[src/rtl/cbfp_pkg.sv]
// Shared types and helpers for the CBFP block-exponent datapath.
// Holds the default widths, the count type, an unsigned min helper and an
// elaboration-time configuration check.
package cbfp_pkg;

    localparam int unsigned DEF_DATA_WIDTH = 25;
    localparam int unsigned DEF_MAG_WIDTH  = 5;
    // Widest count the min helper handles; narrower counts are zero-extended.
    localparam int unsigned MAG_MAX_W      = 8;

    typedef logic [DEF_MAG_WIDTH-1:0] mag_t;
    typedef logic [MAG_MAX_W-1:0]     mag_wide_t;

    // Unsigned minimum of two redundant-sign counts.
    function automatic mag_wide_t min_mag(input mag_wide_t a, input mag_wide_t b);
        return (a < b) ? a : b;
    endfunction

    // True when a MAG_WIDTH-bit count can hold every value 0..DATA_WIDTH-1.
    function automatic bit mag_width_ok(input int unsigned dw, input int unsigned mw);
        return (mw <= MAG_MAX_W) && ((64'(1) << mw) > 64'(dw - 1));
    endfunction

endpackage

[src/rtl/cbfp_lsc.sv]
// Combinational redundant-sign counter.
// Ports:
//   x     : signed sample, DATA_WIDTH bits
//   cnt_c : number of bits directly below the sign that equal the sign
//           (0..DATA_WIDTH-1), unregistered
module cbfp_lsc
    import cbfp_pkg::*;
#(
    parameter int unsigned DATA_WIDTH = DEF_DATA_WIDTH,
    parameter int unsigned MAG_WIDTH  = DEF_MAG_WIDTH
) (
    input  logic [DATA_WIDTH-1:0] x,
    output logic [MAG_WIDTH-1:0]  cnt_c
);

    // Bits below the sign that differ from it; the highest one ends the run.
    logic [DATA_WIDTH-2:0] diff;

    assign diff = x[DATA_WIDTH-2:0] ^ {(DATA_WIDTH-1){x[DATA_WIDTH-1]}};

    // Priority encoder: ascending scan so the highest differing bit wins.
    always_comb begin
        cnt_c = MAG_WIDTH'(DATA_WIDTH - 1);
        for (int i = 0; i < int'(DATA_WIDTH) - 1; i++) begin
            if (diff[i]) begin
                cnt_c = MAG_WIDTH'(int'(DATA_WIDTH) - 2 - i);
            end
        end
    end

endmodule

[src/rtl/cbfp_blk_exp_detect.sv]
// Pipelined block-exponent detector for the CBFP FFT stages.
// S1 registers per-part redundant-sign counts, S2 the per-beat minimum,
// S3 accumulates the minimum over BLK_BEATS valid beats and emits it.
// Ports:
//   clk, rst   : clock, synchronous active-high reset
//   clear      : abort the current block and drop in-flight beats
//   in_valid   : din_re/din_im carry a beat this cycle
//   din_re/im  : LANES signed parts of DATA_WIDTH bits each
//   exp_valid  : one-cycle pulse, exp_out updated
//   exp_out    : block minimum redundant-sign count, held between blocks
//   blk_busy   : at least one beat of the current block accumulated
module cbfp_blk_exp_detect
    import cbfp_pkg::*;
#(
    parameter int unsigned DATA_WIDTH = DEF_DATA_WIDTH,
    parameter int unsigned LANES      = 8,
    parameter int unsigned BLK_BEATS  = 2,
    parameter int unsigned MAG_WIDTH  = DEF_MAG_WIDTH
) (
    input  logic                             clk,
    input  logic                             rst,
    input  logic                             clear,
    input  logic                             in_valid,
    input  logic [LANES-1:0][DATA_WIDTH-1:0] din_re,
    input  logic [LANES-1:0][DATA_WIDTH-1:0] din_im,
    output logic                             exp_valid,
    output logic [MAG_WIDTH-1:0]             exp_out,
    output logic                             blk_busy
);

    localparam int unsigned NPARTS = 2 * LANES;
    localparam int unsigned CNT_W  = (BLK_BEATS > 1) ? $clog2(BLK_BEATS) : 1;
    localparam logic [CNT_W-1:0] LAST_CNT = CNT_W'(BLK_BEATS - 1);

    if (!mag_width_ok(DATA_WIDTH, MAG_WIDTH) || DATA_WIDTH < 4 || BLK_BEATS < 1 ||
        LANES < 1 || (LANES & (LANES - 1)) != 0) begin : g_bad_cfg
        $error("cbfp_blk_exp_detect: illegal DATA_WIDTH/MAG_WIDTH/LANES/BLK_BEATS");
    end

    function automatic logic [MAG_WIDTH-1:0] mn(input logic [MAG_WIDTH-1:0] a,
                                                input logic [MAG_WIDTH-1:0] b);
        return MAG_WIDTH'(min_mag(MAG_MAX_W'(a), MAG_MAX_W'(b)));
    endfunction

    // Per-part counters; real parts at even indices, imaginary at odd.
    logic [MAG_WIDTH-1:0] cnt_c [NPARTS];

    for (genvar g = 0; g < int'(LANES); g++) begin : g_lane
        cbfp_lsc #(.DATA_WIDTH(DATA_WIDTH), .MAG_WIDTH(MAG_WIDTH)) u_lsc_re (
            .x     (din_re[g]),
            .cnt_c (cnt_c[2*g])
        );
        cbfp_lsc #(.DATA_WIDTH(DATA_WIDTH), .MAG_WIDTH(MAG_WIDTH)) u_lsc_im (
            .x     (din_im[g]),
            .cnt_c (cnt_c[2*g+1])
        );
    end

    // S1: count registers.
    logic                 s1_valid;
    logic [MAG_WIDTH-1:0] s1_cnt [NPARTS];

    always_ff @(posedge clk) begin
        if (rst) begin
            s1_valid <= 1'b0;
            for (int i = 0; i < int'(NPARTS); i++) s1_cnt[i] <= '0;
        end else begin
            s1_valid <= in_valid & ~clear;
            if (in_valid) s1_cnt <= cnt_c;
        end
    end

    // Balanced min tree stored as a heap: leaves at NPARTS-1.., root at 0.
    logic [MAG_WIDTH-1:0] tree [2*NPARTS-1];

    always_comb begin
        for (int i = 0; i < int'(NPARTS); i++) tree[int'(NPARTS) - 1 + i] = s1_cnt[i];
        for (int i = int'(NPARTS) - 2; i >= 0; i--) tree[i] = mn(tree[2*i+1], tree[2*i+2]);
    end

    // S2: beat minimum.
    logic                 s2_valid;
    logic [MAG_WIDTH-1:0] s2_min;

    always_ff @(posedge clk) begin
        if (rst) begin
            s2_valid <= 1'b0;
            s2_min   <= '0;
        end else begin
            s2_valid <= s1_valid & ~clear;
            if (s1_valid) s2_min <= tree[0];
        end
    end

    // S3: block accumulator and output register.
    logic [MAG_WIDTH-1:0] run_min, nxt_run_min;
    logic [CNT_W-1:0]     beat_cnt, nxt_beat_cnt;
    logic [MAG_WIDTH-1:0] nxt_exp_out;
    logic                 nxt_exp_valid;
    logic                 nxt_blk_busy;

    always_comb begin
        nxt_run_min   = run_min;
        nxt_beat_cnt  = beat_cnt;
        nxt_exp_out   = exp_out;
        nxt_exp_valid = 1'b0;
        if (clear) begin
            nxt_beat_cnt = '0;
        end else if (s2_valid) begin
            if (beat_cnt == LAST_CNT) begin
                nxt_exp_out   = (BLK_BEATS == 1) ? s2_min : mn(run_min, s2_min);
                nxt_exp_valid = 1'b1;
                nxt_beat_cnt  = '0;
            end else begin
                nxt_run_min  = (beat_cnt == '0) ? s2_min : mn(run_min, s2_min);
                nxt_beat_cnt = beat_cnt + CNT_W'(1);
            end
        end
        nxt_blk_busy = (nxt_beat_cnt != '0);
    end

    always_ff @(posedge clk) begin
        if (rst) begin
            run_min   <= '0;
            beat_cnt  <= '0;
            exp_out   <= '0;
            exp_valid <= 1'b0;
            blk_busy  <= 1'b0;
        end else begin
            run_min   <= nxt_run_min;
            beat_cnt  <= nxt_beat_cnt;
            exp_out   <= nxt_exp_out;
            exp_valid <= nxt_exp_valid;
            blk_busy  <= nxt_blk_busy;
        end
    end

endmodule

[config.mk]
export PLATFORM = ihp-sg13g2
export DESIGN_NAME = cbfp_blk_exp_detect
export DESIGN_NICKNAME = d
export VERILOG_FILES = /design/src/rtl/cbfp_pkg.sv /design/src/rtl/cbfp_lsc.sv /design/src/rtl/cbfp_blk_exp_detect.sv
export SDC_FILE = /design/constraint.sdc
export NUM_CORES = 1
export LEC_CHECK = 0
export ABC_CLOCK_PERIOD_IN_PS = 3460
export BUFFER_PORTS_ARGS = -buffer_cell sg13g2_buf_4
export CORE_ASPECT_RATIO = 2
export CORE_MARGIN = 35
export CORE_UTILIZATION = 43
export DETAILED_ROUTE_END_ITERATION = 10
export SKIP_CTS_REPAIR_TIMING = 1
export SYNTH_ARGS = -nofsm -noshare
export SYNTH_HDL_FRONTEND = slang
export SYNTH_SLANG_ARGS = --single-unit
[constraint.sdc]
create_clock -name clk -period 3.46 [get_ports clk]
set_input_delay 0.173 -clock clk [delete_from_list [all_inputs] [get_ports clk]]
set_output_delay 0.173 -clock clk [all_outputs]
set_load 0.1 [all_outputs]
==> flow_metrics.py, run 1 <==
metrics = {
    "clock_network": {
        "cts_buffers": 17,
        "clk_pin_slew_ns": 0.03,
        "htreeDepth": 4,
        "cts.sink_count": 99,
        "clock-root-buffer": "buf_16",
        "cts_tree": "done",
        "clock_latency_ns": 0.23,
        "ctsLongestPathBuffers": 2,
    },
    "worst_hold_path": {
        "worstHoldEndpoint": "s1_valid$_SDFF_PP0_",
        "min_delay_path_depth": 2,
        "hold_path_startpoint": "in_valid",
        "class_of_the_tightest_hold_or_removal_check": "in -> reg",
    },
    "routing": {
        "number_of_drc_markers_in_iteration_0": 1238,
        "route.detailed.drc": 0,
        "detail_route.vias_per_cell": 6.07,
        "count_of_nets_left_with_antenna_violations_after_detail_routing": 0,
        "wire_per_inst_um": 25.1,
        "routed_wl_um": 80300,
        "vias": 19400,
        "drt_pass1_iterations": 5,
    },
    "critical_path": {
        "critPathMostFrequentCell": "a221oi_1",
        "critPathMaxFanout": 6,
        "worstPathRequired_ns": 3.57,
        "r2r-end": "s2_min[0]$_SDFFE_PP0P_",
        "r2r_cell_count": 22,
        "startpoint_type_of_the_worst_setup_path": "register",
        "crit_buf_inv": 5,
        "setup.worst_path.end_class": "register",
        "worst_ep_arrival_time_ns": 3.42,
        "list_of_cells_traversed_by_the_critical_path": "inv_2 -> a221oi_1 -> a221oi_1 -> buf_2 -> buf_1 -> or4_1 -> a221oi_1 -> o21ai_1 -> o21ai_1 -> buf_1 -> a21oi_1 -> a221oi_1 -> buf_2 -> and2_2 -> a221oi_1 -> nor4_2 -> mux2_1 -> nor3_2 -> nand3_1 -> and4_1 -> or4_1 -> nand3_1",
        "r2r_start": "s1_cnt[1]$_SDFFE_PP0P_",
        "critical_path.top_delay_family": "simple AND/OR/NAND/NOR gates",
        "crit_path_top_delay_cell": "o21ai_1",
        "r2r_setup_slack_ns": 0.15,
        "path_class": "reg -> reg",
        "critPathMaxStageDelay_ns": 0.25,
    },
    "job": {
        "drv.max_cap_violation_count": 0,
    },
    "yosys": {
        "synth_top_cells_by_count": "nor2_1 (463), o21ai_1 (290), inv_1 (230)",
        "synth.area.top_cells": "dfrbpq_1 (17%), nor2_1 (12%), o21ai_1 (9.0%)",
        "post_synth_inst_count": 2778,
        "synth_warnings": 1,
        "postSynth.topFlopCell": "dfrbpq_1",
        "post_synth_instance_area_um2": 29100,
        "ys_ff_latch": 99,
        "yosys.cell_count.top_type": "nor2_1",
        "syn-mean-instance-area_um2": 10.5,
        "ys_types": 39,
        "yosysTopAreaCell": "dfrbpq_1",
        "synth_seq_area_share": 0.166,
        "synth_top_area_share": 0.166,
    },
    "power_and_ir_drop": {
        "power.density_cell_area_nw_per_um2": 107,
        "seq_power_share": 0.419,
        "power.switching_fraction": 0.249,
        "power.clock.fraction": 0.287,
        "share_comb_of_total_power": 0.294,
        "netSwitchingPower_mw": 0.949,
        "internal_power_mw": 2.85,
        "cellLeakagePower_nw": 2110,
        "worst_ir_drop_vdd_uv": 4700,
    },
    "layout": {
        "number_of_filler_cells_placed_in_the_layout": 4144,
        "final_net_count": 3591,
        "final_cell_count_no_fill": 3198,
        "flow.area_growth_from_synthesis_pct": 22.0,
        "finalCoreUtilization": 0.533,
        "antenna_cells_inserted": 0,
        "post_route_cells_drive_above_1_share": 0.142,
    },
    "sta": {
        "timing_worst_slew_pin_value_ns": 0.370,
        "relative_slew_slack": 0.852,
        "final_max_slew_viols": 0,
        "min_period_over_period": 0.957,
        "clock.fmax_ghz": 0.302,
        "setup_tns_ns": 0,
        "pins_over_their_fanout_limit": 1,
        "setup-violations-final": 0,
        "postLayoutSetupSlackWorst_ns": 0.150,
        "min_period_ns": 3.31,
        "timing.clock.skew_ns": 0.0130,
        "hold_violations": 0,
    },
    "placed_design": {
        "gp_routability_congestion": 0.592,
        "portBuffers": 410,
        "placed_cells": 3147,
        "place.detailed.hpwl_um": 71300,
        "dp_worst_setup_slack_ns": 0.0868,
    },
    "grt": {
        "antenna_found_initial": 0,
        "grt_start_max_net_pins": 17,
        "grt_first_pass_wirelength_um": 121000,
        "grtUsageTotal": 0.0910,
        "grt.overflow.total": 0,
        "first_global_vias": 18100,
    },
    "outcome": {
        "violations": "fanout limit",
        "outcome": "finished, violations left",
    },
    "die": {
        "placement_rows": 96,
        "ioPinCount": 411,
        "core_region_area_um2": 66700,
        "floorplan.die.height_um": 438,
        "well_tap_cells": 0,
        "start_util": 0.437,
        "die_w_um": 254,
        "floorplan.die_area_um2": 111000,
    },
}
## registers in the layout (all words and copies together), names as in the netlist
register and flops:
exp_valid 1, run_min 5, beat_cnt 1, s1_cnt 80, s2_valid 1, s2_min 5, exp_out 5, s1_valid 1
## metrics by stage
step | hold WS [ns] | cell area, um^2 | power, mW
2_1_floorplan | 0.281 | 29900 | 2.30
3_3_place_gp | 0.293 | 34500 | 2.67
3_5_place_dp | 0.304 | 34500 | 2.70
4_1_cts | 0.105 | 35400 | 3.81
5_1_grt | 0.117 | 35500 | 3.99
6_report | 0.152 | 35500 | 3.80
## placed cells by master, fill, tap and decap left out, types with 2 or more instances in the layout
| cell | synthesis | final |
|---|---|---|
| a21o_1 | 53 | 53 |
| a21oi_1 | 225 | 225 |
| a21oi_2 | 3 | 3 |
| a221oi_1 | 95 | 95 |
| a22oi_1 | 151 | 151 |
| and2_1 | 143 | 143 |
| and3_1 | 56 | 56 |
| and4_1 | 19 | 19 |
| buf_1 | 178 | 100 |
| buf_16 | 0 | 17 |
| buf_2 | 22 | 6 |
| buf_4 | 19 | 410 |
| dfrbpq_1 | 99 | 99 |
| inv_1 | 230 | 243 |
| inv_2 | 2 | 2 |
| mux2_1 | 74 | 72 |
| mux2_2 | 2 | 4 |
| nand2_1 | 189 | 189 |
| nand2b_1 | 100 | 100 |
| nand3_1 | 67 | 67 |
| nand3b_1 | 4 | 4 |
| nand4_1 | 7 | 7 |
| nor2_1 | 463 | 463 |
| nor2_2 | 2 | 2 |
| nor2b_1 | 93 | 93 |
| nor2b_2 | 3 | 3 |
| nor3_1 | 117 | 117 |
| nor3_2 | 3 | 3 |
| o21ai_1 | 290 | 290 |
| or2_1 | 44 | 44 |
| or3_1 | 6 | 6 |
| or4_1 | 7 | 7 |
| tiehi | 1 | 99 |
## cell families after synthesis
group | count (synthesis) | synth area share
and+or+nand+nor | 1328 | 0.389
AOI/OAI and AO/OA | 817 | 0.289
buffers and inverters | 456 | 0.108
DFF | 99 | 0.166
muxes | 76 | 0.0475
xor gates and xnor gates | 1 | 0.000498
other | 1 | 0.000249
## how the worst max path moves through the flow
stage,start,cells after the start,slack (ns),endpoint
global route,s1_cnt[15]$_SDFFE_PP0P_,21,-0.06,s2_min[1]$_SDFFE_PP0P_
global placement,s1_cnt[11]$_SDFFE_PP0P_,19,0.22,s2_min[0]$_SDFFE_PP0P_
CTS,s1_cnt[7]$_SDFFE_PP0P_,18,0.02,s2_min[0]$_SDFFE_PP0P_
finish,s1_cnt[1]$_SDFFE_PP0P_,22,0.15,s2_min[0]$_SDFFE_PP0P_
floorplan,s1_cnt[17]$_SDFFE_PP0P_,25,0.46,s2_min[0]$_SDFFE_PP0P_
detailed placement,s1_cnt[7]$_SDFFE_PP0P_,18,0.09,s2_min[0]$_SDFFE_PP0P_
## cell type report
| type | instances | area [um^2] | area share |
|---|---|---|---|
| Clock inverter | 13 | 70.8 | 0.00199 |
| Inverter | 232 | 1270 | 0.0356 |
| Sequential cell | 99 | 4850 | 0.136 |
| Multi-Input combinational cell | 2222 | 21100 | 0.595 |
| Timing Repair Buffer | 516 | 6730 | 0.189 |
| Clock buffer | 17 | 771 | 0.0217 |
| Tie cell | 99 | 719 | 0.0202 |
## metal layers
| metal | wire length (um) | track usage | vias up |
|---|---|---|---|
| Metal1 | - | - | 10300 |
| Metal2 | 43400 | 0.234 | 8513 |
| Metal3 | 33900 | 0.138 | 557 |
| Metal4 | 3010 | 0.00172 | 0 |
| Metal5 | 0 | 0 | - |
## power by group through the flow
stage	Clock (mW)	Combinational, mW	Sequential, mW
floorplan	0	0.701	1.60
global placement	0	1.06	1.61
detailed placement	0	1.09	1.61
CTS	1.12	1.10	1.59
global route	1.17	1.23	1.59
finish	1.09	1.12	1.59
No activity file was read; power rests on OpenSTA's default activity.
==> run 2: changes to the inputs <==
--- a/config.mk
+++ b/config.mk
@@ -11,6 +11,7 @@
 export CORE_MARGIN = 35
 export CORE_UTILIZATION = 43
 export DETAILED_ROUTE_END_ITERATION = 10
+export RECOVER_POWER = 50
 export SKIP_CTS_REPAIR_TIMING = 1
 export SYNTH_ARGS = -nofsm -noshare
 export SYNTH_HDL_FRONTEND = slang
==> run 2 against run 1 <==
Compared with the run above: the run still ends with fanout limit unresolved; routed wire length about the same; clock skew about the same; sequential share of layout area hardly changed; critical endpoint unchanged; largest cell class unchanged.
==> flow_metrics.py, run 2 (same netlist as run 1, synthesis figures left out) <==
metrics = {
    "layout": {
        "post_route_cells_drive_above_1_share": 0.137,
        "antenna_cells_inserted": 0,
        "mostFrequentLayoutCells": "nor2_1 (463), buf_4 (393), o21ai_1 (290), inv_1 (243), a21oi_1 (225)",
        "largest_register": "s1_cnt",
        "number_of_flip_flops_in_the_largest_register": 80,
        "mostFrequentLayoutCell": "nor2_1",
        "final_cell_count_no_fill": 3198,
        "final_net_count": 3591,
        "flow.area_growth_from_synthesis_pct": 21.6,
    },
    "routing": {
        "routed_wl_um": 80400,
        "dr_wl_metal4_um": 2890,
        "routed-wl-metal3_um": 33900,
        "metal2_length_um": 43600,
        "number_of_drc_markers_in_iteration_0": 1111,
        "wire_per_inst_um": 25.1,
        "detail_route.vias_per_cell": 6.04,
        "route.detailed.drc": 0,
        "count_of_nets_left_with_antenna_violations_after_detail_routing": 0,
        "vias": 19300,
        "drt_pass1_iterations": 5,
    },
    "clock_network": {
        "cts.sink_count": 99,
        "cts_buffers": 17,
        "clk_pin_slew_ns": 0.03,
        "htreeDepth": 4,
        "clock-root-buffer": "buf_16",
        "ctsLongestPathBuffers": 2,
        "clock_latency_ns": 0.23,
        "cts_tree": "done",
    },
    "sta": {
        "min_period_ns": 3.31,
        "setup-violations-final": 0,
        "setup_tns_ns": 0,
        "final_max_slew_viols": 0,
        "pins_over_their_fanout_limit": 1,
        "timing_worst_slew_pin_value_ns": 0.458,
        "timing.clock.skew_ns": 0.0130,
        "clock.fmax_ghz": 0.302,
        "postLayoutSetupSlackWorst_ns": 0.153,
        "relative_slew_slack": 0.817,
        "min_period_over_period": 0.956,
        "hold_violations": 0,
        "hold_slack_ns": 0.183,
    },
    "grt": {
        "antenna_found_initial": 0,
        "grtUsageTotal": 0.0910,
        "grt_first_pass_wirelength_um": 121000,
        "grt.overflow.total": 0,
        "first_global_vias": 18100,
        "grt_start_max_net_pins": 17,
    },
    "power_and_ir_drop": {
        "internal_power_mw": 2.85,
        "cellLeakagePower_nw": 2120,
        "power.clock.fraction": 0.287,
        "share_comb_of_total_power": 0.293,
        "power.switching_fraction": 0.250,
        "netSwitchingPower_mw": 0.951,
        "worst_ir_drop_vdd_uv": 4670,
        "seq_power_share": 0.419,
        "power.density_cell_area_nw_per_um2": 107,
    },
    "placed_design": {
        "gp_routability_congestion": 0.592,
        "placed_cells": 3147,
        "portBuffers": 410,
        "dp_worst_setup_slack_ns": 0.0868,
        "place.detailed.hpwl_um": 71300,
    },
    "critical_path": {
        "cp_num_cells": 22,
        "critPathMaxFanout": 6,
        "setup.worst_path.end_class": "register",
        "critPathMostFrequentCell": "a221oi_1",
        "worstPathRequired_ns": 3.57,
        "list_of_cells_traversed_by_the_critical_path": "inv_2 -> a221oi_1 -> a221oi_1 -> buf_2 -> buf_1 -> or4_1 -> a221oi_1 -> o21ai_1 -> o21ai_1 -> buf_1 -> a21oi_1 -> a221oi_1 -> buf_2 -> and2_2 -> a221oi_1 -> nor4_2 -> mux2_1 -> nor3_2 -> nand3_1 -> and4_1 -> or4_1 -> nand3_1",
        "critPathMaxStageDelay_ns": 0.25,
        "startpoint_type_of_the_worst_setup_path": "register",
        "crit_path_top_delay_cell": "o21ai_1",
        "path_class": "reg -> reg",
        "worst_ep_arrival_time_ns": 3.42,
        "r2r_setup_slack_ns": 0.15,
        "crit_buf_inv": 5,
        "r2r_start": "s1_cnt[1]$_SDFFE_PP0P_",
        "worst_setup_path_startpoint": "s1_cnt[1]$_SDFFE_PP0P_",
        "r2r_cell_count": 22,
        "critical_path.top_delay_family": "simple AND/OR/NAND/NOR gates",
    },
    "die": {
        "core_region_area_um2": 66700,
        "floorplan.die.height_um": 438,
        "die_w_um": 254,
        "ioPinCount": 411,
        "floorplan.die_area_um2": 111000,
        "placement_rows": 96,
        "start_util": 0.437,
        "well_tap_cells": 0,
    },
    "worst_hold_path": {
        "min_delay_path_depth": 3,
        "hold_path_startpoint": "clear",
        "class_of_the_tightest_hold_or_removal_check": "in -> reg",
    },
    "job": {
        "drv.max_cap_violation_count": 0,
    },
    "outcome": {
        "violations": "fanout limit",
        "outcome": "finished, violations left",
    },
}
run 2: changes by cell type in the layout (fill, tap and decap cells not counted):
cell / before / now
dlygate4sd2_1: 0 / 3
buf_1: 100 / 114
buf_4: 410 / 393
run 2: power groups by stage:
stage	Combinational [mW]	Clock, mW	Sequential [mW]
final	1.12	1.09	1.59
after global routing	1.23	1.17	1.59
after CTS	1.10	1.12	1.59
after detailed placement	1.09	0	1.61
after global placement	1.06	0	1.61
after floorplan	0.701	0	1.60
run 2: path summary, 6_finish.rpt:
kind	endpoint
setup / recovery	s2_min[0]$_SDFFE_PP0P_
hold / removal	beat_cnt$_SDFFE_PP0P_
setup reg to reg	s2_min[0]$_SDFFE_PP0P_
hold reg to reg	exp_valid$_SDFF_PP0_
run 2: tightest hold or removal path, cell delays in order:
cell	delay, ns
buf_4	0.07
nor2_1	0.06
and2_1	0.08
run 2: per-layer routing:
layer	vias to the layer above	part of all wire	GRT usage
Metal5	-	0	0
Metal1	10300	-	-
Metal2	8463	0.54	0.234
Metal4	0	0.036	0.00172
Metal3	530	0.42	0.138
run 2: per-stage QoR:
step / power, mW / area (um^2) / util
5_1_grt: 3.99 / 35400 / 0.531
6_report: 3.80 / 35400 / 0.531
2_1_floorplan: 2.30 / 29900 / -
3_3_place_gp: 2.67 / 34500 / 0.518
4_1_cts: 3.81 / 35400 / 0.530
3_5_place_dp: 2.70 / 34500 / 0.518
run 2: final cells by class:
cell class | instances | area [um^2]
Fill cell | 4157 | 31300
Multi-Input combinational cell | 2222 | 21100
Timing Repair Buffer | 516 | 6630
Sequential cell | 99 | 4850
Inverter | 232 | 1270
Clock buffer | 17 | 771
Tie cell | 99 | 719
Clock inverter | 13 | 70.8
